The PDK used here is ASAP7 with modified .lib files: the timing, capacitance and power values were changed, while the .lef, .gds and wire RC files are unchanged. All results below are for the modified .lib, and differ from what the original PDK gives.

<file path="src/rtl/debug_report_tx.sv">
// debug_report_tx: transmit-side framer of the debug unit.
// On i_start it snapshots PC and cycle count, walks the register file and the
// dirty words of data memory, and streams the report byte-by-byte to the UART
// TX core: HEADER, PC, CYCLES, R0..R31, {addr, data} per dirty word, TRAILER.
// Optional feature macro: REPORT_CHECKSUM_EN inserts an XOR checksum byte
// (all bytes after HEADER up to the last memory byte) just before TRAILER.
module debug_report_tx #(
    parameter int         NB_DATA     = 32,
    parameter int         NB_REG      = 5,
    parameter int         NB_MEM_ADDR = 5,
    parameter logic [7:0] HEADER      = 8'hA5,
    parameter logic [7:0] TRAILER     = 8'h5A
) (
    input  logic                   i_clock,
    input  logic                   i_reset,
    input  logic                   i_start,
    input  logic [NB_DATA-1:0]     i_pc,
    input  logic [NB_DATA-1:0]     i_cycles,
    output logic                   o_reg_rd_en,
    output logic [NB_REG-1:0]      o_addr_reg,
    input  logic [NB_DATA-1:0]     i_reg_data,
    output logic                   o_mem_rd_en,
    output logic [NB_MEM_ADDR-1:0] o_addr_mem,
    input  logic [NB_DATA-1:0]     i_mem_data,
    input  logic                   i_bit_sucio,
    output logic                   o_tx_start,
    output logic [7:0]             o_tx_data,
    input  logic                   i_tx_done,
    output logic                   o_busy,
    output logic                   o_done
);

    typedef enum logic [3:0] {
        ST_IDLE     = 4'd0,
        ST_HDR      = 4'd1,
        ST_PC       = 4'd2,
        ST_CYC      = 4'd3,
        ST_REG_RD   = 4'd4,
        ST_REG_LAT  = 4'd5,
        ST_REG_SEND = 4'd6,
        ST_MEM_RD   = 4'd7,
        ST_MEM_CHK  = 4'd8,
        ST_MEM_SEND = 4'd9,
        ST_CSUM     = 4'd10,
        ST_TRL      = 4'd11
    } state_t;

    state_t                 state_q;
    logic [NB_DATA-1:0]     word_q;      // word being shifted out, MSB first
    logic [NB_DATA-1:0]     cycles_q;    // cycle count captured at start
    logic [2:0]             cnt_q;       // bytes of the current word still to send
    logic                   tx_start_q;
    logic [7:0]             tx_data_q;
    logic                   busy_q;
    logic                   done_q;
    logic                   reg_rd_en_q;
    logic [NB_REG-1:0]      addr_reg_q;
    logic                   mem_rd_en_q;
    logic [NB_MEM_ADDR-1:0] addr_mem_q;

    logic                   tx_ack_s;
    logic                   last_reg_s;
    logic                   last_mem_s;
    logic [7:0]             addr_byte_s;
    logic [7:0]             end_byte_s;
    state_t                 end_state_s;

    // A done pulse only counts once the start pulse has been seen by the UART.
    assign tx_ack_s    = i_tx_done & ~tx_start_q;
    assign last_reg_s  = (addr_reg_q == {NB_REG{1'b1}});
    assign last_mem_s  = (addr_mem_q == {NB_MEM_ADDR{1'b1}});
    assign addr_byte_s = 8'(addr_mem_q);

`ifdef REPORT_CHECKSUM_EN
    logic [7:0] csum_q;

    assign end_byte_s  = csum_q;
    assign end_state_s = ST_CSUM;

    // Running XOR of each payload byte as it is launched; header, checksum and trailer stay out.
    always_ff @(posedge i_clock) begin
        if (!i_reset) begin
            csum_q <= 8'h00;
        end else if (state_q == ST_IDLE) begin
            csum_q <= 8'h00;
        end else if (tx_start_q && ((state_q == ST_PC) || (state_q == ST_CYC) ||
                                    (state_q == ST_REG_SEND) || (state_q == ST_MEM_SEND))) begin
            csum_q <= csum_q ^ tx_data_q;
        end else begin
            csum_q <= csum_q;
        end
    end
`else
    assign end_byte_s  = TRAILER;
    assign end_state_s = ST_TRL;
`endif

    // Frame sequencer: one byte outstanding at a time, next byte only after the UART acknowledges.
    always_ff @(posedge i_clock) begin
        if (!i_reset) begin
            state_q     <= ST_IDLE;
            word_q      <= '0;
            cycles_q    <= '0;
            cnt_q       <= 3'd0;
            tx_start_q  <= 1'b0;
            tx_data_q   <= 8'h00;
            busy_q      <= 1'b0;
            done_q      <= 1'b0;
            reg_rd_en_q <= 1'b0;
            addr_reg_q  <= '0;
            mem_rd_en_q <= 1'b0;
            addr_mem_q  <= '0;
        end else begin
            tx_start_q <= 1'b0;
            done_q     <= 1'b0;
            case (state_q)
                ST_IDLE: begin
                    if (i_start) begin
                        word_q     <= i_pc;
                        cycles_q   <= i_cycles;
                        busy_q     <= 1'b1;
                        tx_start_q <= 1'b1;
                        tx_data_q  <= HEADER;
                        state_q    <= ST_HDR;
                    end
                end
                ST_HDR: begin
                    if (tx_ack_s) begin
                        tx_start_q <= 1'b1;
                        tx_data_q  <= word_q[NB_DATA-1 -: 8];
                        word_q     <= {word_q[NB_DATA-9:0], 8'h00};
                        cnt_q      <= 3'd3;
                        state_q    <= ST_PC;
                    end
                end
                ST_PC: begin
                    if (tx_ack_s) begin
                        tx_start_q <= 1'b1;
                        if (cnt_q == 3'd0) begin
                            tx_data_q <= cycles_q[NB_DATA-1 -: 8];
                            word_q    <= {cycles_q[NB_DATA-9:0], 8'h00};
                            cnt_q     <= 3'd3;
                            state_q   <= ST_CYC;
                        end else begin
                            tx_data_q <= word_q[NB_DATA-1 -: 8];
                            word_q    <= {word_q[NB_DATA-9:0], 8'h00};
                            cnt_q     <= cnt_q - 3'd1;
                        end
                    end
                end
                ST_CYC: begin
                    if (tx_ack_s) begin
                        if (cnt_q == 3'd0) begin
                            addr_reg_q  <= '0;
                            reg_rd_en_q <= 1'b1;
                            state_q     <= ST_REG_RD;
                        end else begin
                            tx_start_q <= 1'b1;
                            tx_data_q  <= word_q[NB_DATA-1 -: 8];
                            word_q     <= {word_q[NB_DATA-9:0], 8'h00};
                            cnt_q      <= cnt_q - 3'd1;
                        end
                    end
                end
                ST_REG_RD: begin
                    reg_rd_en_q <= 1'b0;
                    state_q     <= ST_REG_LAT;
                end
                ST_REG_LAT: begin
                    tx_start_q <= 1'b1;
                    tx_data_q  <= i_reg_data[NB_DATA-1 -: 8];
                    word_q     <= {i_reg_data[NB_DATA-9:0], 8'h00};
                    cnt_q      <= 3'd3;
                    state_q    <= ST_REG_SEND;
                end
                ST_REG_SEND: begin
                    if (tx_ack_s) begin
                        if (cnt_q != 3'd0) begin
                            tx_start_q <= 1'b1;
                            tx_data_q  <= word_q[NB_DATA-1 -: 8];
                            word_q     <= {word_q[NB_DATA-9:0], 8'h00};
                            cnt_q      <= cnt_q - 3'd1;
                        end else if (last_reg_s) begin
                            addr_mem_q  <= '0;
                            mem_rd_en_q <= 1'b1;
                            state_q     <= ST_MEM_RD;
                        end else begin
                            addr_reg_q  <= addr_reg_q + NB_REG'(1);
                            reg_rd_en_q <= 1'b1;
                            state_q     <= ST_REG_RD;
                        end
                    end
                end
                ST_MEM_RD: begin
                    mem_rd_en_q <= 1'b0;
                    state_q     <= ST_MEM_CHK;
                end
                ST_MEM_CHK: begin
                    if (i_bit_sucio) begin
                        tx_start_q <= 1'b1;
                        tx_data_q  <= addr_byte_s;
                        word_q     <= i_mem_data;
                        cnt_q      <= 3'd4;
                        state_q    <= ST_MEM_SEND;
                    end else if (last_mem_s) begin
                        tx_start_q <= 1'b1;
                        tx_data_q  <= end_byte_s;
                        state_q    <= end_state_s;
                    end else begin
                        addr_mem_q  <= addr_mem_q + NB_MEM_ADDR'(1);
                        mem_rd_en_q <= 1'b1;
                        state_q     <= ST_MEM_RD;
                    end
                end
                ST_MEM_SEND: begin
                    if (tx_ack_s) begin
                        if (cnt_q != 3'd0) begin
                            tx_start_q <= 1'b1;
                            tx_data_q  <= word_q[NB_DATA-1 -: 8];
                            word_q     <= {word_q[NB_DATA-9:0], 8'h00};
                            cnt_q      <= cnt_q - 3'd1;
                        end else if (last_mem_s) begin
                            tx_start_q <= 1'b1;
                            tx_data_q  <= end_byte_s;
                            state_q    <= end_state_s;
                        end else begin
                            addr_mem_q  <= addr_mem_q + NB_MEM_ADDR'(1);
                            mem_rd_en_q <= 1'b1;
                            state_q     <= ST_MEM_RD;
                        end
                    end
                end
                ST_CSUM: begin
                    if (tx_ack_s) begin
                        tx_start_q <= 1'b1;
                        tx_data_q  <= TRAILER;
                        state_q    <= ST_TRL;
                    end
                end
                ST_TRL: begin
                    if (tx_ack_s) begin
                        busy_q  <= 1'b0;
                        done_q  <= 1'b1;
                        state_q <= ST_IDLE;
                    end
                end
                default: begin
                    busy_q  <= 1'b0;
                    state_q <= ST_IDLE;
                end
            endcase
        end
    end

    assign o_tx_start  = tx_start_q;
    assign o_tx_data   = tx_data_q;
    assign o_busy      = busy_q;
    assign o_done      = done_q;
    assign o_reg_rd_en = reg_rd_en_q;
    assign o_addr_reg  = addr_reg_q;
    assign o_mem_rd_en = mem_rd_en_q;
    assign o_addr_mem  = addr_mem_q;

endmodule

</file>
<file path="config.mk">
export PLATFORM = asap7
export DESIGN_NAME = debug_report_tx
export DESIGN_NICKNAME = d
export VERILOG_FILES = /design/src/rtl/debug_report_tx.sv
export SDC_FILE = /design/constraint.sdc
export NUM_CORES = 1
export LEC_CHECK = 0
export BUFFER_PORTS_ARGS = -buffer_cell BUFx2_ASAP7_75t_R
export CAP_MARGIN = 0
export CORE_ASPECT_RATIO = 0.7
export CORE_MARGIN = 1
export CORE_UTILIZATION = 35
export CORNER = TC
export CTS_BUF_LIST = BUFx2_ASAP7_75t_R
export CTS_CLUSTER_SIZE = 25
export DETAILED_ROUTE_END_ITERATION = 12
export GPL_TIMING_DRIVEN = 0
export PLACE_DENSITY = 0.56
export SYNTH_ARGS = -nofsm -noshare
export SYNTH_HDL_FRONTEND = slang
export SYNTH_SLANG_ARGS = --single-unit
export TC_NLDM_LIB_FILES = /design/modified/asap7sc7p5t_AO_RVT_TT_nldm_211120.lib /design/modified/asap7sc7p5t_INVBUF_RVT_TT_nldm_220122.lib /design/modified/asap7sc7p5t_OA_RVT_TT_nldm_211120.lib /design/modified/asap7sc7p5t_SIMPLE_RVT_TT_nldm_211120.lib /design/modified/asap7sc7p5t_SEQ_RVT_TT_nldm_220123.lib
</file>
<file path="constraint.sdc">
# times in ps, capacitances in fF
create_clock -name i_clock -period 580 [get_ports i_clock]
set_clock_uncertainty 5 [all_clocks]
set_input_delay 0 -clock i_clock [delete_from_list [all_inputs] [get_ports i_clock]]
set_output_delay 0 -clock i_clock [all_outputs]
set_load 1 [all_outputs]
</file>
<file path="asap7_excerpts/config.mk">
# From asap7/config.mk (excerpt)
# A value set with ?= is a default, which the design's own settings replace.
export DONT_USE_CELLS          = *x1p*_ASAP7* *xp*_ASAP7*
export DONT_USE_CELLS          += SDF* ICG*
export IO_PLACER_H             ?= M4
export IO_PLACER_V             ?= M5
export MIN_ROUTING_LAYER       ?= M2
export MIN_CLK_ROUTING_LAYER   ?= M4
export MAX_ROUTING_LAYER       ?= M7
</file>
<file path="asap7_excerpts/tech.lef">
# From asap7/lef/asap7_tech_1x_201209.lef (excerpt)
LAYER M1
  TYPE ROUTING ;
  DIRECTION VERTICAL ;
  PITCH 0.036 ;
  WIDTH 0.018 ;
END M1
LAYER M2
  TYPE ROUTING ;
  DIRECTION HORIZONTAL ;
  WIDTH 0.018 ;
  PITCH 0.045 0.036 ;
END M2
LAYER M3
  TYPE ROUTING ;
  DIRECTION VERTICAL ;
  PITCH 0.036 ;
  WIDTH 0.018 ;
END M3
LAYER M4
  TYPE ROUTING ;
  DIRECTION HORIZONTAL ;
  PITCH 0.048 ;
  WIDTH 0.024 ;
END M4
LAYER M5
  TYPE ROUTING ;
  DIRECTION VERTICAL ;
  PITCH 0.048 ;
  WIDTH 0.024 ;
END M5
LAYER M6
  TYPE ROUTING ;
  DIRECTION HORIZONTAL ;
  PITCH 0.064 ;
  WIDTH 0.032 ;
END M6
LAYER M7
  TYPE ROUTING ;
  DIRECTION VERTICAL ;
  PITCH 0.064 ;
  WIDTH 0.032 ;
  TYPE ROUTING ;
  DIRECTION VERTICAL ;
END M7
# From asap7/lef/asap7sc7p5t_28_R_1x_220121a.lef (excerpt)
SITE asap7sc7p5t
  CLASS CORE ;
  SIZE 0.054 BY 0.270 ;
END asap7sc7p5t
</file>
<file path="asap7_excerpts/setRC.tcl">
# From asap7/setRC.tcl (excerpt)
# kohm/um and fF/um, for estimates until the routed wires are extracted.
set_layer_rc -layer M2 -resistance 4.62311E-02 -capacitance 1.84542E-01
set_layer_rc -layer M3 -resistance 3.63251E-02 -capacitance 1.53955E-01
set_layer_rc -layer M4 -resistance 2.03083E-02 -capacitance 1.89434E-01
set_layer_rc -layer M5 -resistance 1.93005E-02 -capacitance 1.71593E-01
set_layer_rc -layer M6 -resistance 1.18619E-02 -capacitance 1.76146E-01
set_layer_rc -layer M7 -resistance 1.25311E-02 -capacitance 1.47030E-01
set_wire_rc -signal -resistance 3.23151E-02 -capacitance 1.73323E-01
set_wire_rc -clock -resistance 5.13971E-02 -capacitance 1.44549E-01
</file>
<file path="asap7_excerpts/modified/cells.lib">
/* Modified .lib (not the original ASAP7 values) */
/* An excerpt, not the whole library; the values are the modified ones that the flow read. Cells:
   for some kinds of gate, the type with the most instances after synthesis (run 1). Some cells of
   the worst setup path after synthesis (run 1) are included. Delay tables are given for some arcs
   of that path, cut to the rows and columns near its slews and loads. Further tables are examples,
   with their first few index points only. All files have the units and conditions of the first.
   Other cells, attributes and tables are omitted. */
/* /design/modified/asap7sc7p5t_AO_RVT_TT_nldm_211120.lib (modified) */
library (asap7sc7p5t_AO_RVT_TT_nldm_211120) {
  delay_model : table_lookup;
  capacitive_load_unit (1,ff);
  leakage_power_unit : "1pW";
  time_unit : "1ps";
  voltage_unit : "1V";
  input_threshold_pct_fall : 50;
  input_threshold_pct_rise : 50;
  nom_voltage : 0.7;
  output_threshold_pct_fall : 50;
  output_threshold_pct_rise : 50;
  slew_lower_threshold_pct_fall : 10;
  slew_lower_threshold_pct_rise : 10;
  slew_upper_threshold_pct_fall : 90;
  slew_upper_threshold_pct_rise : 90;
  lu_table_template (delay_template_7x7_x1) {
    variable_1 : input_net_transition;
    variable_2 : total_output_net_capacitance;
  }
  power_lut_template (power_template_7x7_x1) {
    variable_1 : input_transition_time;
    variable_2 : total_output_net_capacitance;
  }
  cell (AO21x1_ASAP7_75t_R) {
    area : 0.08748;
    leakage_power () {
      value : 230.533;
    }
    pin (Y) {
      direction : output;
      function : "(A1 * A2) + (B)";
      timing () {
        related_pin : "A1";
        timing_sense : positive_unate;
        timing_type : combinational;
        cell_rise (delay_template_7x7_x1) {
          index_1 ("5, 10, 20");
          index_2 ("0.72, 1.44, 2.88");
          values ( \
            "16.8285, 20.1315, 26.1334", \
            "17.9467, 21.2481, 27.2445", \
            "20.0007, 23.3056, 29.3142" \
          );
        }
      }
      internal_power () {
        related_pin : "B";
        when : "(!A1 * !A2)";
        rise_power (power_template_7x7_x1) {
          index_1 ("5, 10, 20");
          index_2 ("0.72, 1.44, 2.88");
          values ( \
            "0.0909648, 0.0946134, 0.0976005", \
            "0.0872208, 0.0906633, 0.0937602", \
            "0.0835524, 0.0864537, 0.0903618" \
          );
        }
      }
    }
    pin (A1) {
      direction : input;
      capacitance : 0.822917;
    }
    pin (A2) {
      direction : input;
      capacitance : 0.84363;
    }
    pin (B) {
      direction : input;
      capacitance : 0.844691;
    }
  }
}
/* /design/modified/asap7sc7p5t_INVBUF_RVT_TT_nldm_220122.lib (modified) */
library (asap7sc7p5t_INVBUF_RVT_TT_nldm_211120) {
  lu_table_template (delay_template_7x7_x1) {
    variable_1 : input_net_transition;
    variable_2 : total_output_net_capacitance;
  }
  cell (BUFx2_ASAP7_75t_R) {
    area : 0.0729;
    leakage_power () {
      value : 319.237;
    }
    pin (Y) {
      direction : output;
      function : "A";
    }
    pin (A) {
      direction : input;
      capacitance : 0.534279;
    }
  }
  cell (BUFx6f_ASAP7_75t_R) {
    area : 0.1458;
    pin (Y) {
      direction : output;
      function : "A";
      timing () {
        related_pin : "A";
        timing_sense : positive_unate;
        timing_type : combinational;
        cell_rise (delay_template_7x7_x1) {
          index_1 ("20, 40, 80");
          index_2 ("5.76, 11.52");
          values ( \
            "28.7719, 34.285", \
            "35.3479, 40.9217", \
            "44.3353, 50.0061" \
          );
        }
      }
    }
    pin (A) {
      direction : input;
      capacitance : 1.20287;
    }
  }
  cell (INVx1_ASAP7_75t_R) {
    area : 0.04374;
    leakage_power () {
      value : 111.526;
    }
    pin (Y) {
      direction : output;
      function : "!A";
      timing () {
        related_pin : "A";
        timing_sense : negative_unate;
        timing_type : combinational;
        cell_rise (delay_template_7x7_x1) {
          index_1 ("5, 10, 20");
          index_2 ("0.72, 1.44");
          values ( \
            "8.63394, 12.3016", \
            "10.8742, 14.5199", \
            "14.4915, 19.0857" \
          );
        }
      }
    }
    pin (A) {
      direction : input;
      capacitance : 0.793508;
    }
  }
}
/* /design/modified/asap7sc7p5t_OA_RVT_TT_nldm_211120.lib (modified) */
library (asap7sc7p5t_OA_RVT_TT_nldm_211120) {
  lu_table_template (delay_template_7x7_x1) {
    variable_1 : input_net_transition;
    variable_2 : total_output_net_capacitance;
  }
  power_lut_template (power_template_7x7_x1) {
    variable_1 : input_transition_time;
    variable_2 : total_output_net_capacitance;
  }
  cell (OA211x2_ASAP7_75t_R) {
    area : 0.11664;
    leakage_power () {
      value : 329.568;
    }
    pin (Y) {
      direction : output;
      function : "(A1 * B * C) + (A2 * B * C)";
      timing () {
        related_pin : "A1";
        timing_sense : positive_unate;
        timing_type : combinational;
        cell_rise (delay_template_7x7_x1) {
          index_1 ("20, 40");
          index_2 ("1.44, 2.88, 5.76");
          values ( \
            "28.9836, 32.9127, 39.4609", \
            "34.4339, 38.3789, 44.9401" \
          );
        }
      }
      internal_power () {
        related_pin : "C";
        when : "(!A1 * A2 * B)";
        rise_power (power_template_7x7_x1) {
          index_1 ("5, 10, 20");
          index_2 ("1.44, 2.88");
          values ( \
            "0.125891, 0.130026", \
            "0.124573, 0.128801", \
            "0.123634, 0.127538" \
          );
        }
      }
    }
    pin (A1) {
      direction : input;
      capacitance : 0.517378;
    }
    pin (A2) {
      direction : input;
      capacitance : 0.547922;
    }
    pin (B) {
      direction : input;
      capacitance : 0.417441;
    }
    pin (C) {
      direction : input;
      capacitance : 0.428721;
    }
  }
}
/* /design/modified/asap7sc7p5t_SIMPLE_RVT_TT_nldm_211120.lib (modified) */
library (asap7sc7p5t_SIMPLE_RVT_TT_nldm_211120) {
  lu_table_template (delay_template_7x7_x1) {
    variable_1 : input_net_transition;
    variable_2 : total_output_net_capacitance;
  }
  cell (AND2x2_ASAP7_75t_R) {
    area : 0.08748;
    pin (Y) {
      direction : output;
      function : "(A * B)";
      timing () {
        related_pin : "A";
        timing_sense : positive_unate;
        timing_type : combinational;
        cell_fall (delay_template_7x7_x1) {
          index_1 ("40, 80");
          index_2 ("2.88, 5.76");
          values ( \
            "51.1295, 58.8564", \
            "65.8986, 74.0052" \
          );
        }
      }
    }
    pin (A) {
      direction : input;
      capacitance : 0.550992;
    }
    pin (B) {
      direction : input;
      capacitance : 0.600007;
    }
  }
  cell (AND3x1_ASAP7_75t_R) {
    area : 0.08748;
    leakage_power () {
      value : 135.018;
    }
    pin (Y) {
      direction : output;
      function : "(A * B * C)";
    }
    pin (A) {
      direction : input;
      capacitance : 0.672321;
    }
    pin (B) {
      direction : input;
      capacitance : 0.630437;
    }
    pin (C) {
      direction : input;
      capacitance : 0.629611;
    }
  }
  cell (NAND2x1_ASAP7_75t_R) {
    area : 0.08748;
    leakage_power () {
      value : 156.925;
    }
    pin (Y) {
      direction : output;
      function : "(!A) + (!B)";
    }
    pin (A) {
      direction : input;
      capacitance : 1.40606;
    }
    pin (B) {
      direction : input;
      capacitance : 1.40627;
    }
  }
  cell (NAND3x2_ASAP7_75t_R) {
    area : 0.2916;
    pin (Y) {
      direction : output;
      function : "(!A) + (!B) + (!C)";
      timing () {
        related_pin : "A";
        timing_sense : negative_unate;
        timing_type : combinational;
        cell_rise (delay_template_7x7_x1) {
          index_1 ("10, 20");
          index_2 ("5.76, 11.52");
          values ( \
            "22.6615, 35.3605", \
            "26.4551, 39.2824" \
          );
        }
      }
    }
    pin (A) {
      direction : input;
      capacitance : 3.75425;
    }
    pin (B) {
      direction : input;
      capacitance : 3.66981;
    }
    pin (C) {
      direction : input;
      capacitance : 3.38623;
    }
  }
  cell (NOR2x1_ASAP7_75t_R) {
    area : 0.08748;
    leakage_power () {
      value : 196.13;
    }
    pin (Y) {
      direction : output;
      function : "(!A * !B)";
      timing () {
        related_pin : "A";
        timing_sense : negative_unate;
        timing_type : combinational;
        cell_rise (delay_template_7x7_x1) {
          index_1 ("5, 10");
          index_2 ("0.72, 1.44, 2.88");
          values ( \
            "8.64141, 11.2537, 16.3999", \
            "10.0414, 12.6743, 17.8473" \
          );
        }
      }
    }
    pin (A) {
      direction : input;
      capacitance : 1.07146;
    }
    pin (B) {
      direction : input;
      capacitance : 1.08838;
    }
  }
  cell (OR3x1_ASAP7_75t_R) {
    area : 0.08748;
    leakage_power () {
      value : 146.204;
    }
    pin (Y) {
      direction : output;
      function : "(A) + (B) + (C)";
      timing () {
        related_pin : "A";
        timing_sense : positive_unate;
        timing_type : combinational;
        cell_rise (delay_template_7x7_x1) {
          index_1 ("5, 10, 20");
          index_2 ("0.72, 1.44, 2.88");
          values ( \
            "11.7081, 14.4012, 19.519", \
            "13.1828, 15.8707, 20.9966", \
            "15.7128, 18.4072, 23.5388" \
          );
        }
      }
    }
    pin (A) {
      direction : input;
      capacitance : 0.615169;
    }
    pin (B) {
      direction : input;
      capacitance : 0.575184;
    }
    pin (C) {
      direction : input;
      capacitance : 0.575482;
    }
  }
  cell (XNOR2x1_ASAP7_75t_R) {
    area : 0.17496;
    leakage_power () {
      value : 429.844;
    }
    pin (Y) {
      direction : output;
      function : "(A * B) + (!A * !B)";
      timing () {
        related_pin : "A";
        timing_sense : positive_unate;
        timing_type : combinational;
        when : "B";
        cell_rise (delay_template_7x7_x1) {
          index_1 ("5, 10");
          index_2 ("0.72, 1.44, 2.88");
          values ( \
            "24.7784, 27.5717, 32.0289", \
            "26.6237, 29.2942, 33.8538" \
          );
        }
      }
    }
    pin (A) {
      direction : input;
      capacitance : 2.27934;
    }
    pin (B) {
      direction : input;
      capacitance : 2.27453;
    }
  }
}
/* /design/modified/asap7sc7p5t_SEQ_RVT_TT_nldm_220123.lib (modified) */
library (asap7sc7p5t_SEQ_RVT_TT_nldm_220123) {
  lu_table_template (delay_template_7x7) {
    variable_1 : input_net_transition;
    variable_2 : total_output_net_capacitance;
  }
  power_lut_template (passive_power_template_7x1) {
    variable_1 : input_transition_time;
  }
  cell (DFFHQNx1_ASAP7_75t_R) {
    area : 0.2916;
    leakage_power () {
      value : 482.448;
    }
    pin (QN) {
      direction : output;
      function : "IQN";
      timing () {
        related_pin : "CLK";
        timing_sense : non_unate;
        timing_type : rising_edge;
        cell_fall (delay_template_7x7) {
          index_1 ("5, 10");
          index_2 ("2.88, 5.76, 11.52");
          values ( \
            "73.6811, 89.214, 115.003", \
            "75.8539, 91.3873, 117.17" \
          );
        }
      }
    }
    pin (CLK) {
      direction : input;
      capacitance : 0.493725;
      internal_power () {
        when : "(!D * !QN)";
        fall_power (passive_power_template_7x1) {
          index_1 ("5, 10");
          values ( \
            "0.441854, 0.439212" \
          );
        }
      }
    }
    pin (D) {
      direction : input;
      capacitance : 0.581175;
    }
    ff (IQN,IQNN) {
      clocked_on : "CLK";
      next_state : "!D";
    }
  }
}
</file>
The following results are with the modified .lib, not the original.
# After elaboration in Yosys (flattened, before gate mapping)
# Index checks and enable logic that the tools add are counted.
[word_totals]
in_bits = 133
regBits = 94
out_inout_bits = 23
elab_cells = 166
[op_classes]
muxes = 91
eq_ne = 33
bitwise = 3
addsub = 3
n_reduce_logical = 24
[op_table]
columns = ["op", "count"]
rows = [
  ["32-bit 2-to-1 mux", 9],
  ["32-bit one-hot mux with 7 select lines", 1],
  ["8-bit 2-to-1 mux", 13],
  ["8-bit one-hot mux with 9 select lines", 1],
  ["5-bit 2-to-1 mux", 12],
  ["4-bit 2-to-1 mux", 14],
  ["4-bit one-hot mux with 12 select lines", 1],
  ["2-bit inequality test (second input constant)", 18],
  ["1-bit 2-to-1 mux", 24],
  ["3-bit 2-to-1 mux", 8],
  ["3-bit one-hot mux with 6 select lines", 1],
  ["4-bit by 3-bit equality test with 1-bit output (second input constant)", 4],
  ["4-bit equality test (second input constant)", 4],
  ["5-bit one-hot mux with 3 select lines", 1],
  ["7-bit AND reduction", 2],
  ["12-bit AND reduction", 1],
  ["6-bit AND reduction", 2],
  ["5-bit by 1-bit adder with 5-bit output (second input constant)", 2],
  ["5-bit equality test (second input constant)", 2],
  ["5-bit one-hot mux with 2 select lines", 1],
  ["10-bit AND reduction", 1],
  ["10-bit OR reduction", 1],
  ["9-bit AND reduction", 1],
  ["3-bit nonzero test", 3],
  ["22 further kinds", 27],
]

# Depth between registers and ports, before layout
# Gate-level depths: netlist (run 1).
[logic_depth]
word_depth = 5
mapped_depth = 9
ltp_nobuf = 6

# Least setup slack after synthesis (run 1)
# No wires, ideal clock.
[synth_timing]
path_kind = "reg2reg"
startpoint = "reg tx_start_q (netlist: o_tx_start)"
endpoint = "reg word_q[10]"
t_required_ps = 549.9
path_buffers = 3
synth_period_minus_slack_ps = 397.6
setup_time_ps = 25.1
slack_ps = 182.4
arrival_ps = 367.5
stages_incl_launch_ff = 9
path_cell_list = "DFFHQNx1 AND2x2 AND2x2 OA21x2 BUFx12f NAND3x2 BUFx6f BUFx2 OA211x2"
[synth_between]
elab_chain_cells = 4
elab_cells_between_ends = 7
classes_between = "eq/ne: 4; bitwise: 2; reduce/logical: 1"
[synth_lines]
columns = ["item", "line", "source"]
rows = [
  ["start: declaration", "52", "logic tx_start_q;"],
  ["start signal: assignment", "105", "tx_start_q <= 1'b0;"],
  ["start signal: assignment", "114", "tx_start_q <= 1'b0;"],
  ["start signal: assignment", "122", "tx_start_q <= 1'b1;"],
  ["1-bit NOT (*)", "69", "assign tx_ack_s = i_tx_done & ~tx_start_q;"],
  ["1-bit bitwise AND (*)", "69", ""],
  ["2-bit by 1-bit inequality test with 1-bit output (no line) / 2-bit inequality test (equally long branches)", "-", ""],
  ["9-bit AND reduction (no line) (*)", "-", ""],
  ["end signal: assignment", "119", "word_q <= i_pc;"],
  ["end signal: assignment", "131", "word_q <= {word_q[NB_DATA-9:0], 8'h00};"],
  ["end signal: assignment", "141", "word_q <= {cycles_q[NB_DATA-9:0], 8'h00};"],
  ["end: declaration", "49", "logic [NB_DATA-1:0] word_q;"],
]
# Every way passes the cells marked *; elsewhere a longest branch is shown, timed or not.
# A chain may end at the register's enable or synchronous reset.

# Final worst setup path (run 1)
[layout_timing]
startpoint = "reg tx_start_q (netlist: o_tx_start)"
endpoint = "reg word_q[6]"
# The elaborated chain is that of the path after synthesis.

# Cells and area after synthesis (run 1), for the excerpt's cell types
[synth_cell_usage]
columns = ["lib_cell", "count", "area_um2"]
rows = [
  ["DFFHQNx1", 94, 27.410],
  ["INVx1", 84, 3.674],
  ["OA211x2", 65, 7.582],
  ["AO21x1", 52, 4.549],
  ["NAND2x1", 49, 4.287],
  ["BUFx2", 43, 3.135],
  ["AND3x1", 23, 2.012],
  ["NOR2x1", 17, 1.487],
  ["OR3x1", 13, 1.137],
  ["AND2x2", 11, 0.962],
  ["BUFx6f", 6, 0.875],
  ["NAND3x2", 2, 0.583],
  ["XNOR2x1", 1, 0.175],
  ["types not in the excerpt (29)", 178, 23.605],
  ["all cells", 638, 81.473],
]

# Cell delays on the worst setup path before layout (run 1)
# No wires, ideal clock.
[synth_path_start]
path_kind = "reg2reg"
launch_clk_at_ps = 0.0
[synth_path_arcs]
columns = ["lib_cell", "pins", "edge_in_out", "input_slew_ps", "load_cap_fF", "arc_delay_ps"]
rows = [
  ["DFFHQNx1", "CLK to QN", "rise to fall", 0.0, 3.81, 76.5],
  ["AND2x2", "A to Y", "fall to fall", 51.1, 3.35, 56.5],
  ["AND2x2", "B to Y", "fall to fall", 25.0, 0.59, 35.0],
  ["OA21x2", "A1 to Y", "fall to fall", 11.1, 2.34, 26.2],
  ["BUFx12f", "A to Y", "fall to fall", 13.7, 12.34, 28.7],
  ["NAND3x2", "A to Y", "fall to rise", 16.6, 7.59, 29.2],
  ["BUFx6f", "A to Y", "rise to rise", 50.9, 10.90, 42.8],
  ["BUFx2", "A to Y", "rise to rise", 27.6, 5.12, 42.0],
  ["OA211x2", "A1 to Y", "rise to rise", 34.4, 0.58, 30.6],
]
[synth_path_end]
arrival_ps = 367.5
t_required_ps = 549.9
slack_ps = 182.4

The following results are with the modified .lib, not the original.
==> results of run 1 <==
[per-layer routing]
metal | up-vias | wire (um) | global-route usage
M1 | 3270 | - | -
M7 | - | 0 | 0
M2 | 4632 | 1140 | 0.268
M3 | 665 | 1200 | 0.190
M5 | 0 | 117 | 0.0281
M6 | 0 | 0 | 0
M4 | 119 | 327 | 0.0315
[report_power, final]
| group | switching (mW) | internal (mW) |
|---|---|---|
| combinational | 0.510 | 0.412 |
| clock | 0.0757 | 0.0189 |
| sequential | 0.0400 | 0.230 |
| total | 0.626 | 0.661 |
[layout make-up]
cell class | instances | area [um^2] | area share
clock buffer | 9 | 0.656 | 0.00557
clock inverter | 7 | 0.525 | 0.00445
tap | 92 | 2.68 | 0.0228
sequential | 94 | 27.4 | 0.233
multi-input combinational | 395 | 44.5 | 0.377
inverter | 88 | 3.91 | 0.0332
timing repair buffer | 446 | 32.5 | 0.276
buffer | 61 | 5.67 | 0.0481
[per-stage QoR]
step,area [um^2],hold WS (ps),instances
final,118,5.41,1192
after CTS,110,-38.0,1081
after global placement,95.4,32.2,884
after detailed placement,95.4,32.3,884
after global routing,118,0.0784,1192
after floorplan,81.5,10.8,638
[synth_stat cells, drive strengths merged]
master,instances
AO222,26
AO221,38
OA211,65
OA21,21
INV,88
OA31,1
OR5,7
AOI21,8
AND4,11
AOI221,1
AO21,52
AO32,3
AND3,31
OR2,1
AOI22,2
AND2,14
AO31,2
AOI211,2
OR3,13
AO33,1
BUF,61
OAI21,7
NAND3,3
XNOR2,2
AO22,1
NAND2,51
AND5,3
NOR2,17
OR4,10
OAI22,2
DFFHQN,94
[final timing paths]
path                            slack (ps)  cells past startpoint                startpoint                       end
worst max-delay path                    94                     10     o_tx_start$_SDFF_PN0_    word_q[6]$_SDFFE_PN0P_
worst min-delay path                     5                      6                   i_pc[7]    word_q[7]$_SDFFE_PN0P_
worst max register to register          94                     10     o_tx_start$_SDFF_PN0_    word_q[6]$_SDFFE_PN0P_
worst min register to register          70                      1  o_mem_rd_en$_SDFFE_PN0P_  o_mem_rd_en$_SDFFE_PN0P_
[cells in the final DEF, fill, tap and decap left out, types with 3 or more instances in the layout]
master	n
AND3x2	8
OR3x1	13
INVx1	86
OA211x2	65
AND5x1	3
AO32x1	3
INVx2	4
AND3x1	23
AND2x4	3
OR4x1	10
BUFx3	6
BUFx4f	3
AO21x1	52
NAND2x1	49
BUFx6f	6
OAI21x1	7
AO221x1	38
AND2x2	11
BUFx2	498
DFFHQNx1	94
AOI21x1	8
AND4x1	10
OA21x2	21
AO222x2	26
OR5x1	7
BUFx12f	3
NOR2x1	17
[worst register-to-register path: cells and delay by family (launching register included)]
family	cells	stage delay, ps
buffers and inverters	4	132
AO/OA/AOI/OAI	2	58
flip-flops	1	106
AND/OR/NAND/NOR	4	175
[kinds of logic after synthesis]
| kind of cell | after synthesis | share of synthesized area |
|---|---|---|
| buffers and inverters | 149 | 0.118 |
| flip-flops | 94 | 0.336 |
| AND/OR/NAND/NOR | 161 | 0.191 |
| AO/OA/AOI/OAI | 232 | 0.351 |
| XOR/XNOR | 2 | 0.00412 |
[repair_timing]
action | CTS | global route
hold buffers | 181 | 111
resized for setup | 0 | 0
endpoints found under the hold margin | 87 | 63
==> flow_metrics.tcl, run 1 <==
set metrics [dict create \
    status "complete, no violations" \
    fin_ws_ps 94.4 \
    finalHoldViolCount 0 \
    clock_tree.root_cell "BUFx2" \
    power.density_nw_per_um2 10900 \
    drive_above_1_share 0.609 \
    drc 0 \
    path_delay_family "simple AND/OR/NAND/NOR gates" \
    io_pins 156 \
    place_hpwl_um 2010 \
    diodes 0 \
    rsz0062_at_grt "no" \
    cts_buffers 9 \
    yosysSeqAreaShare 0.336 \
    final_util 0.521 \
    cts_setup_buffers 0 \
    die_h_um 14.8 \
    clk_latency_ps 101 \
    power_mw 1.29 \
    worstSetupPathType "flip-flop to flip-flop" \
    ant_nets 0 \
    slowest_stage "DFFHQNx1" \
    synth_cells 638 \
    die-area_um2 299 \
    worstPathRequired_ps 662 \
    hold_path.class "input pin to flip-flop" \
    viasPerCell 7.29 \
    place_ws_ps 131 \
    syn_avg_cell_area_um2 0.128 \
    grt_pass1_wl_um 3940 \
    tightest_slew_ps 105 \
    fp.coreArea_um2 226 \
    avgRoutedWirePerCell_um 2.34 \
    vias 8686 \
    die_w_um 20.2 \
    p_leak_nw 221 \
    synthToLayoutAreaGrowth_pct 44.6 \
    drt_wl_total_um 2790 \
    grt-ovfl-total 0 \
    fmax_mhz 2060 \
    dr.pass1.iters 4 \
    crit_fanout 10 \
    grt_pass1_vias 7575 \
    ys_ff_latch 94 \
    peakVddDrop_uv 3540 \
    fin_crit_sh 0.837 \
    clk_path_buf_depth 2 \
    critPathArrivalTime_ps 568 \
    netlist.area_leader.share 0.336 \
    port_buffers 154 \
    htree_levels 3 \
    grt_usage 0.106 \
    synthTopCellsByArea "DFFHQNx1 (34%), OA211x2 (9.3%), AO221x1 (6.8%)" \
    start_kind "flip-flop" \
    slew_headroom 0.673 \
    synth_nets 771 \
    fin_nets 1228 \
    std_cell_rows 46 \
    cts_tree "done" \
    yosysTopAreaCell "DFFHQNx1" \
    yosysWarningCount 1 \
    slowest_delay_ps 106 \
    fillers 1170 \
    setup_tns_ps 0 \
    start_util 0.360 \
    synth_cell_types 42 \
    cts.sinks 94 \
    finalSetupViolCount 0 \
    cp_num_buf_inv 4 \
    syn_area_um2 81.5 \
    period_needed_ps 486 \
    max_cap_viol_count 0 \
    crit_chain "AND2x2 -> AND2x2 -> OA21x2 -> BUFx12f -> NAND3x2 -> BUFx6f -> AO221x1 -> BUFx2 -> AND3x1 -> BUFx2" \
    place_congestion 0.595 \
    worst_setup_path_end_kind "flip-flop" \
    grt_max_degree 17 \
    slew_viol_final 0 \
    clkSlewWorstSetupHoldPaths_ps 64 \
    first_iter_violations 270 \
]
Note: power is estimated with default switching activity, not from simulation.
==> run 2, diff against run 1 <==
ABC_AREA = 1   (was unset)
PLACE_DENSITY = 0.54   (was 0.56)
clock period = 460 ps   (was 580 ps; I/O delays follow)
The following results are with the modified .lib, not the original.
==> flow_metrics.tcl, run 2 <==
set metrics [dict create \
    status "complete, no violations" \
    power.density_nw_per_um2 14000 \
    whs_endpoint "cycles_q[31]$_SDFFE_PN0P_" \
    fillers 1584 \
    synth_top_cells_by_count "NOR2x1 (137), OAI21x1 (115), DFFHQNx1 (94), INVx1 (93), NAND2x1 (75)" \
    synthXorXnorAreaFrac 0.00154 \
    drc 0 \
    critPathArrivalTime_ps 530 \
    htree_levels 3 \
    async_flop_share 0 \
    hp-start "i_cycles[31]" \
    slew_viol_final 0 \
    io_pins 156 \
    finalHoldViolCount 0 \
    first_iter_violations 142 \
    place_inst 1138 \
    fp.coreArea_um2 294 \
    fin_crit_sh 0.974 \
    final_util 0.516 \
    synth.most_common_cell "NOR2x1" \
    ys_ff_latch 94 \
    place_hpwl_um 2280 \
    synth-adder-area-share 0 \
    start_kind "flip-flop" \
    final_cells 1593 \
    grt_pass1_wl_um 4500 \
    vias 10080 \
    whs_ps 9.83 \
    clkSlewWorstSetupHoldPaths_ps 63 \
    rsz0062_at_grt "no" \
    cts_buffers 9 \
    start_util 0.354 \
    synth_compound_area_frac 0.287 \
    synth_cells 878 \
    reg2reg_to "word_q[25]$_SDFFE_PN0P_" \
    yosysTopAreaCell "DFFHQNx1" \
    drt_wl_total_um 3280 \
    final_cell_mix "BUFx2 (635), NOR2x1 (137), OAI21x1 (115)" \
    die_h_um 16.4 \
    synth_ff_type "DFFHQNx1" \
    p_leak_nw 289 \
    holdPathStages 6 \
    fin_nets 1617 \
    period_needed_ps 448 \
    final_common_cell "BUFx2" \
    yosys.area_share.simple 0.359 \
    diodes 0 \
    crit_fanout 10 \
    synthToLayoutAreaGrowth_pct 45.8 \
    fmax_mhz 2230 \
    synthTopCellsByArea "DFFHQNx1 (26%), OAI21x1 (13%), NOR2x1 (12%)" \
    place_congestion 0.604 \
    reg2reg_depth 10 \
    viasPerCell 6.33 \
    die_w_um 22.6 \
    syn_avg_cell_area_um2 0.119 \
    clock_tree.root_cell "BUFx2" \
    die-area_um2 372 \
    slew_headroom 0.607 \
    clk_path_buf_depth 2 \
    grt_usage 0.0984 \
    grt-ovfl-total 0 \
    worst_setup_path_end_kind "flip-flop" \
    yosysWarningCount 1 \
    ant_nets 0 \
    cts_tree "done" \
    worstSetupPathType "flip-flop to flip-flop" \
    avgRoutedWirePerCell_um 2.06 \
    hold_path.class "input pin to flip-flop" \
    drive_above_1_share 0.553 \
    synth_comb_area_leader "simple AND/OR/NAND/NOR gates" \
    std_cell_rows 53 \
    cts.sinks 94 \
    r2r_start "cnt_q[0]$_SDFFE_PN0P_" \
    yosysSeqAreaShare 0.263 \
    clk_latency_ps 99 \
    peakVddDrop_uv 7590 \
    max_cap_viol_count 0 \
    grt_pass1_vias 8740 \
    synth_nets 1011 \
    reg2reg_slack_ps 12 \
    netlist.area_leader.share 0.263 \
    setup_tns_ps 0 \
    port_buffers 154 \
    finalSetupViolCount 0 \
    worstPathRequired_ps 542 \
    syn_area_um2 104 \
    grt_max_degree 15 \
    dr.pass1.iters 4 \
    tightest_slew_ps 126 \
    synth_cell_types 31 \
]
-- run 2: cell types whose count changed after synthesis, sizes merged, moves of 15 or more --
cell / before / now
NOR2: 17 / 201
OAI21: 7 / 115
OA211: 65 / 14
AO221: 38 / 0
OA21: 21 / 53
AND3: 31 / 4
NAND2: 51 / 78
AO222: 26 / 0
OR3: 13 / 37
AO22: 1 / 24
NOR3: 0 / 18
AO21: 52 / 37
-- run 2: what timing repair did --
item,in CTS,in global routing
setup endpoints to repair,30,40
setup buffers,0,5
gates resized for setup,2,4
hold buffers,233,203
endpoints found under the hold margin,94,48
-- run 2: worst max-delay path by stage --
stage	cells past startpoint	slack, ps	end	startpoint
final	10	12	word_q[25]$_SDFFE_PN0P_	cnt_q[0]$_SDFFE_PN0P_
after global routing	10	0.6	word_q[24]$_SDFFE_PN0P_	cnt_q[0]$_SDFFE_PN0P_
after CTS	11	2	word_q[2]$_SDFFE_PN0P_	state_q[2]$_SDFFE_PN0P_
after detailed placement	10	-10	word_q[27]$_SDFFE_PN0P_	state_q[3]$_SDFFE_PN0P_
after global placement	10	-13	word_q[28]$_SDFFE_PN0P_	state_q[3]$_SDFFE_PN0P_
after floorplan	10	41	word_q[0]$_SDFFE_PN0P_	state_q[3]$_SDFFE_PN0P_
-- run 2: metrics by stage --
stage,power [mW],instance area [um^2],setup WS [ps]
after global placement,1.89,118,-12.6
after detailed placement,1.89,118,-9.89
after CTS,2.07,136,2.04
after floorplan,1.69,104,41.3
final,2.12,152,11.8
after global routing,2.21,152,0.598
-- run 2: cell families after synthesis --
family | Yosys count
AOI/OAI and AO/OA | 269
buffers and inverters | 151
DFF | 94
xor gates and xnor gates | 1
and+or+nand+nor | 363
-- run 2: cell type report --
cell class              count  area [um^2]  area share
clock inverters             4        0.292     0.00192
well taps                 106         3.09      0.0204
flip-flops and latches     94         27.4       0.181
clock buffers              10        0.729     0.00480
repair buffers            595         43.4       0.286
multi-input cells         633         67.4       0.444
plain buffers              52         4.86      0.0320
inverters                  99         4.53      0.0299
-- run 2: report_power, final --
group | switching (mW) | internal (mW)
clock network | 0.0873 | 0.0232
logic | 1.07 | 0.589
registers | 0.0597 | 0.294
total | 1.22 | 0.906
-- run 2: metal layers --
layer | vias up | GRT usage | wire, um
M1 | 4091 | - | -
M2 | 5316 | 0.249 | 1410
M3 | 530 | 0.178 | 1480
M4 | 143 | 0.0348 | 276
M5 | 0 | 0.0196 | 113
M6 | 0 | 0 | 0
M7 | - | 0 | 0
-- run 2: critical path, stage by stage, from the launching register on --
cell and delay, ps:
DFFHQNx1 98, NAND2x1 30, NOR2x1 28, INVx1 44
BUFx2 66, BUFx3 66, NOR2x1 21, OAI21x1 15
OR3x1 26, NOR2x2 17, NOR2x2 9
==> run 3, diff against run 2 <==
clock period = 440 ps   (was 460 ps; I/O delays follow)
The following results are with the modified .lib, not the original.
==> flow_metrics.tcl, run 3 (synthesized netlist as in run 2, its figures left out) <==
set metrics [dict create \
    path_delay_family "simple AND/OR/NAND/NOR gates" \
    die-area_um2 372 \
    intPower_uw 949 \
    slew_viol_final 0 \
    critPathArrivalTime_ps 509 \
    grt_pass1_wl_um 4510 \
    cts_buffers 9 \
    fp.coreArea_um2 294 \
    whs_ps 9.66 \
    grt_pass1_vias 8758 \
    io_pins 156 \
    cts.sinks 94 \
    clk_path_buf_depth 2 \
    port_buffers 154 \
    avgRoutedWirePerCell_um 2.07 \
    std_cell_rows 53 \
    final_util 0.518 \
    vias 10206 \
    power_mw 2.23 \
    fin_ws_ps 11.6 \
    clkSlewWorstSetupHoldPaths_ps 61 \
    slowest_delay_ps 115 \
    peakVddDrop_uv 7890 \
    cts_tree "done" \
    worstSetupPathType "flip-flop to flip-flop" \
    place_congestion 0.604 \
    clkPwrFrac 0.052 \
    drt_wl_total_um 3300 \
    start_util 0.354 \
    tightest_slew_ps 127 \
    worstPathRequired_ps 521 \
    cp_num_buf_inv 2 \
    switching_power_mw 1.28 \
    htree_levels 3 \
    finalHoldViolCount 0 \
    crit_chain "BUFx6f -> NAND2x2 -> NOR2x1 -> NOR2x1 -> AOI21x1 -> OR2x2 -> NOR2x2 -> BUFx3 -> OAI21x1 -> NOR2x2" \
    slew_headroom 0.604 \
    place_inst 1138 \
    place_hpwl_um 2280 \
    ant_nets 0 \
    fin_nets 1617 \
    drc 0 \
    share_comb_of_total_power 0.783 \
    p_leak_nw 291 \
    clk_latency_ps 99 \
    setup_tns_ps 0 \
    first_iter_violations 176 \
    power.density_nw_per_um2 14600 \
    fmax_mhz 2330 \
    start_kind "flip-flop" \
    grt_max_degree 15 \
    place_ws_ps -29.9 \
    swShare 0.575 \
    die_w_um 22.6 \
    synthToLayoutAreaGrowth_pct 46.4 \
    grt-ovfl-total 0 \
    fin_crit_sh 0.974 \
    final_cell_mix "BUFx2 (628), NOR2x1 (134), OAI21x1 (115)" \
    final_cells 1593 \
    die_h_um 16.4 \
    max_cap_viol_count 0 \
    viasPerCell 6.41 \
    diodes 0 \
    drive_above_1_share 0.557 \
    finalSetupViolCount 0 \
    period_needed_ps 428 \
    grt_usage 0.0987 \
    worst_setup_path_end_kind "flip-flop" \
    final_common_cell "BUFx2" \
    rsz0062_at_grt "no" \
    clock_tree.root_cell "BUFx2" \
    fin_area_um2 152 \
    seqPwrFrac 0.165 \
    crit_fanout 10 \
    dr.pass1.iters 5 \
    hold_path.class "input pin to flip-flop" \
    slowest_stage "DFFHQNx2" \
    placed_cell_area_um2 118 \
    status "complete, no violations" \
]
run 3: layout make-up:
cell class                 count  area (um^2)
fill                        1581          142
clock buffer                  10        0.729
clock inverter                 4        0.292
multi-input combinational    633         67.9
sequential                    94         27.4
timing repair buffer         595         43.6
buffer                        52         4.87
inverter                      99         4.58
tap                          106         3.09
run 3: worst reg2reg max path, delay by kind of cell (launching register included):
kind | cells | stage delay, ps
and+or+nand+nor | 6 | 158
AOI/OAI and AO/OA | 2 | 44
buffers and inverters | 2 | 96
DFF | 1 | 115
run 3: path summary, 6_finish.rpt:
path | depth (start not counted) | endpoint | slack [ps] | startpoint
max | 10 | word_q[1]$_SDFFE_PN0P_ | 12 | state_q[2]$_SDFFE_PN0P_
max reg2reg | 10 | word_q[1]$_SDFFE_PN0P_ | 12 | state_q[2]$_SDFFE_PN0P_
min | 6 | cycles_q[31]$_SDFFE_PN0P_ | 10 | i_cycles[31]
min reg2reg | 2 | o_mem_rd_en$_SDFFE_PN0P_ | 73 | o_mem_rd_en$_SDFFE_PN0P_
run 3: power by group through the flow:
| stage | Sequential, mW | Combinational [mW] | Clock [mW] |
|---|---|---|---|
| 6_report | 0.369 | 1.75 | 0.115 |
| 5_1_grt | 0.373 | 1.82 | 0.125 |
| 4_1_cts | 0.368 | 1.68 | 0.119 |
| 3_5_place_dp | 0.381 | 1.59 | 0 |
| 3_3_place_gp | 0.381 | 1.59 | 0 |
| 2_1_floorplan | 0.373 | 1.39 | 0 |
run 3: per-layer routing:
| metal | track usage | wire (um) | up-vias |
|---|---|---|---|
| M1 | - | - | 4090 |
| M2 | 0.250 | 1390 | 5354 |
| M3 | 0.179 | 1490 | 597 |
| M4 | 0.0337 | 291 | 163 |
| M5 | 0.0201 | 124 | 2 |
| M6 | 0 | 0 | 0 |
| M7 | 0 | 0 | - |
run 3: timing repair:
action                                  in CTS  in global routing
hold buffers                               232                200
resized for setup                            4                 14
gates cloned                                 0                  0
hold endpoints to repair                    94                 48
setup buffers                                4                  5
endpoints found under the setup margin      46                 40
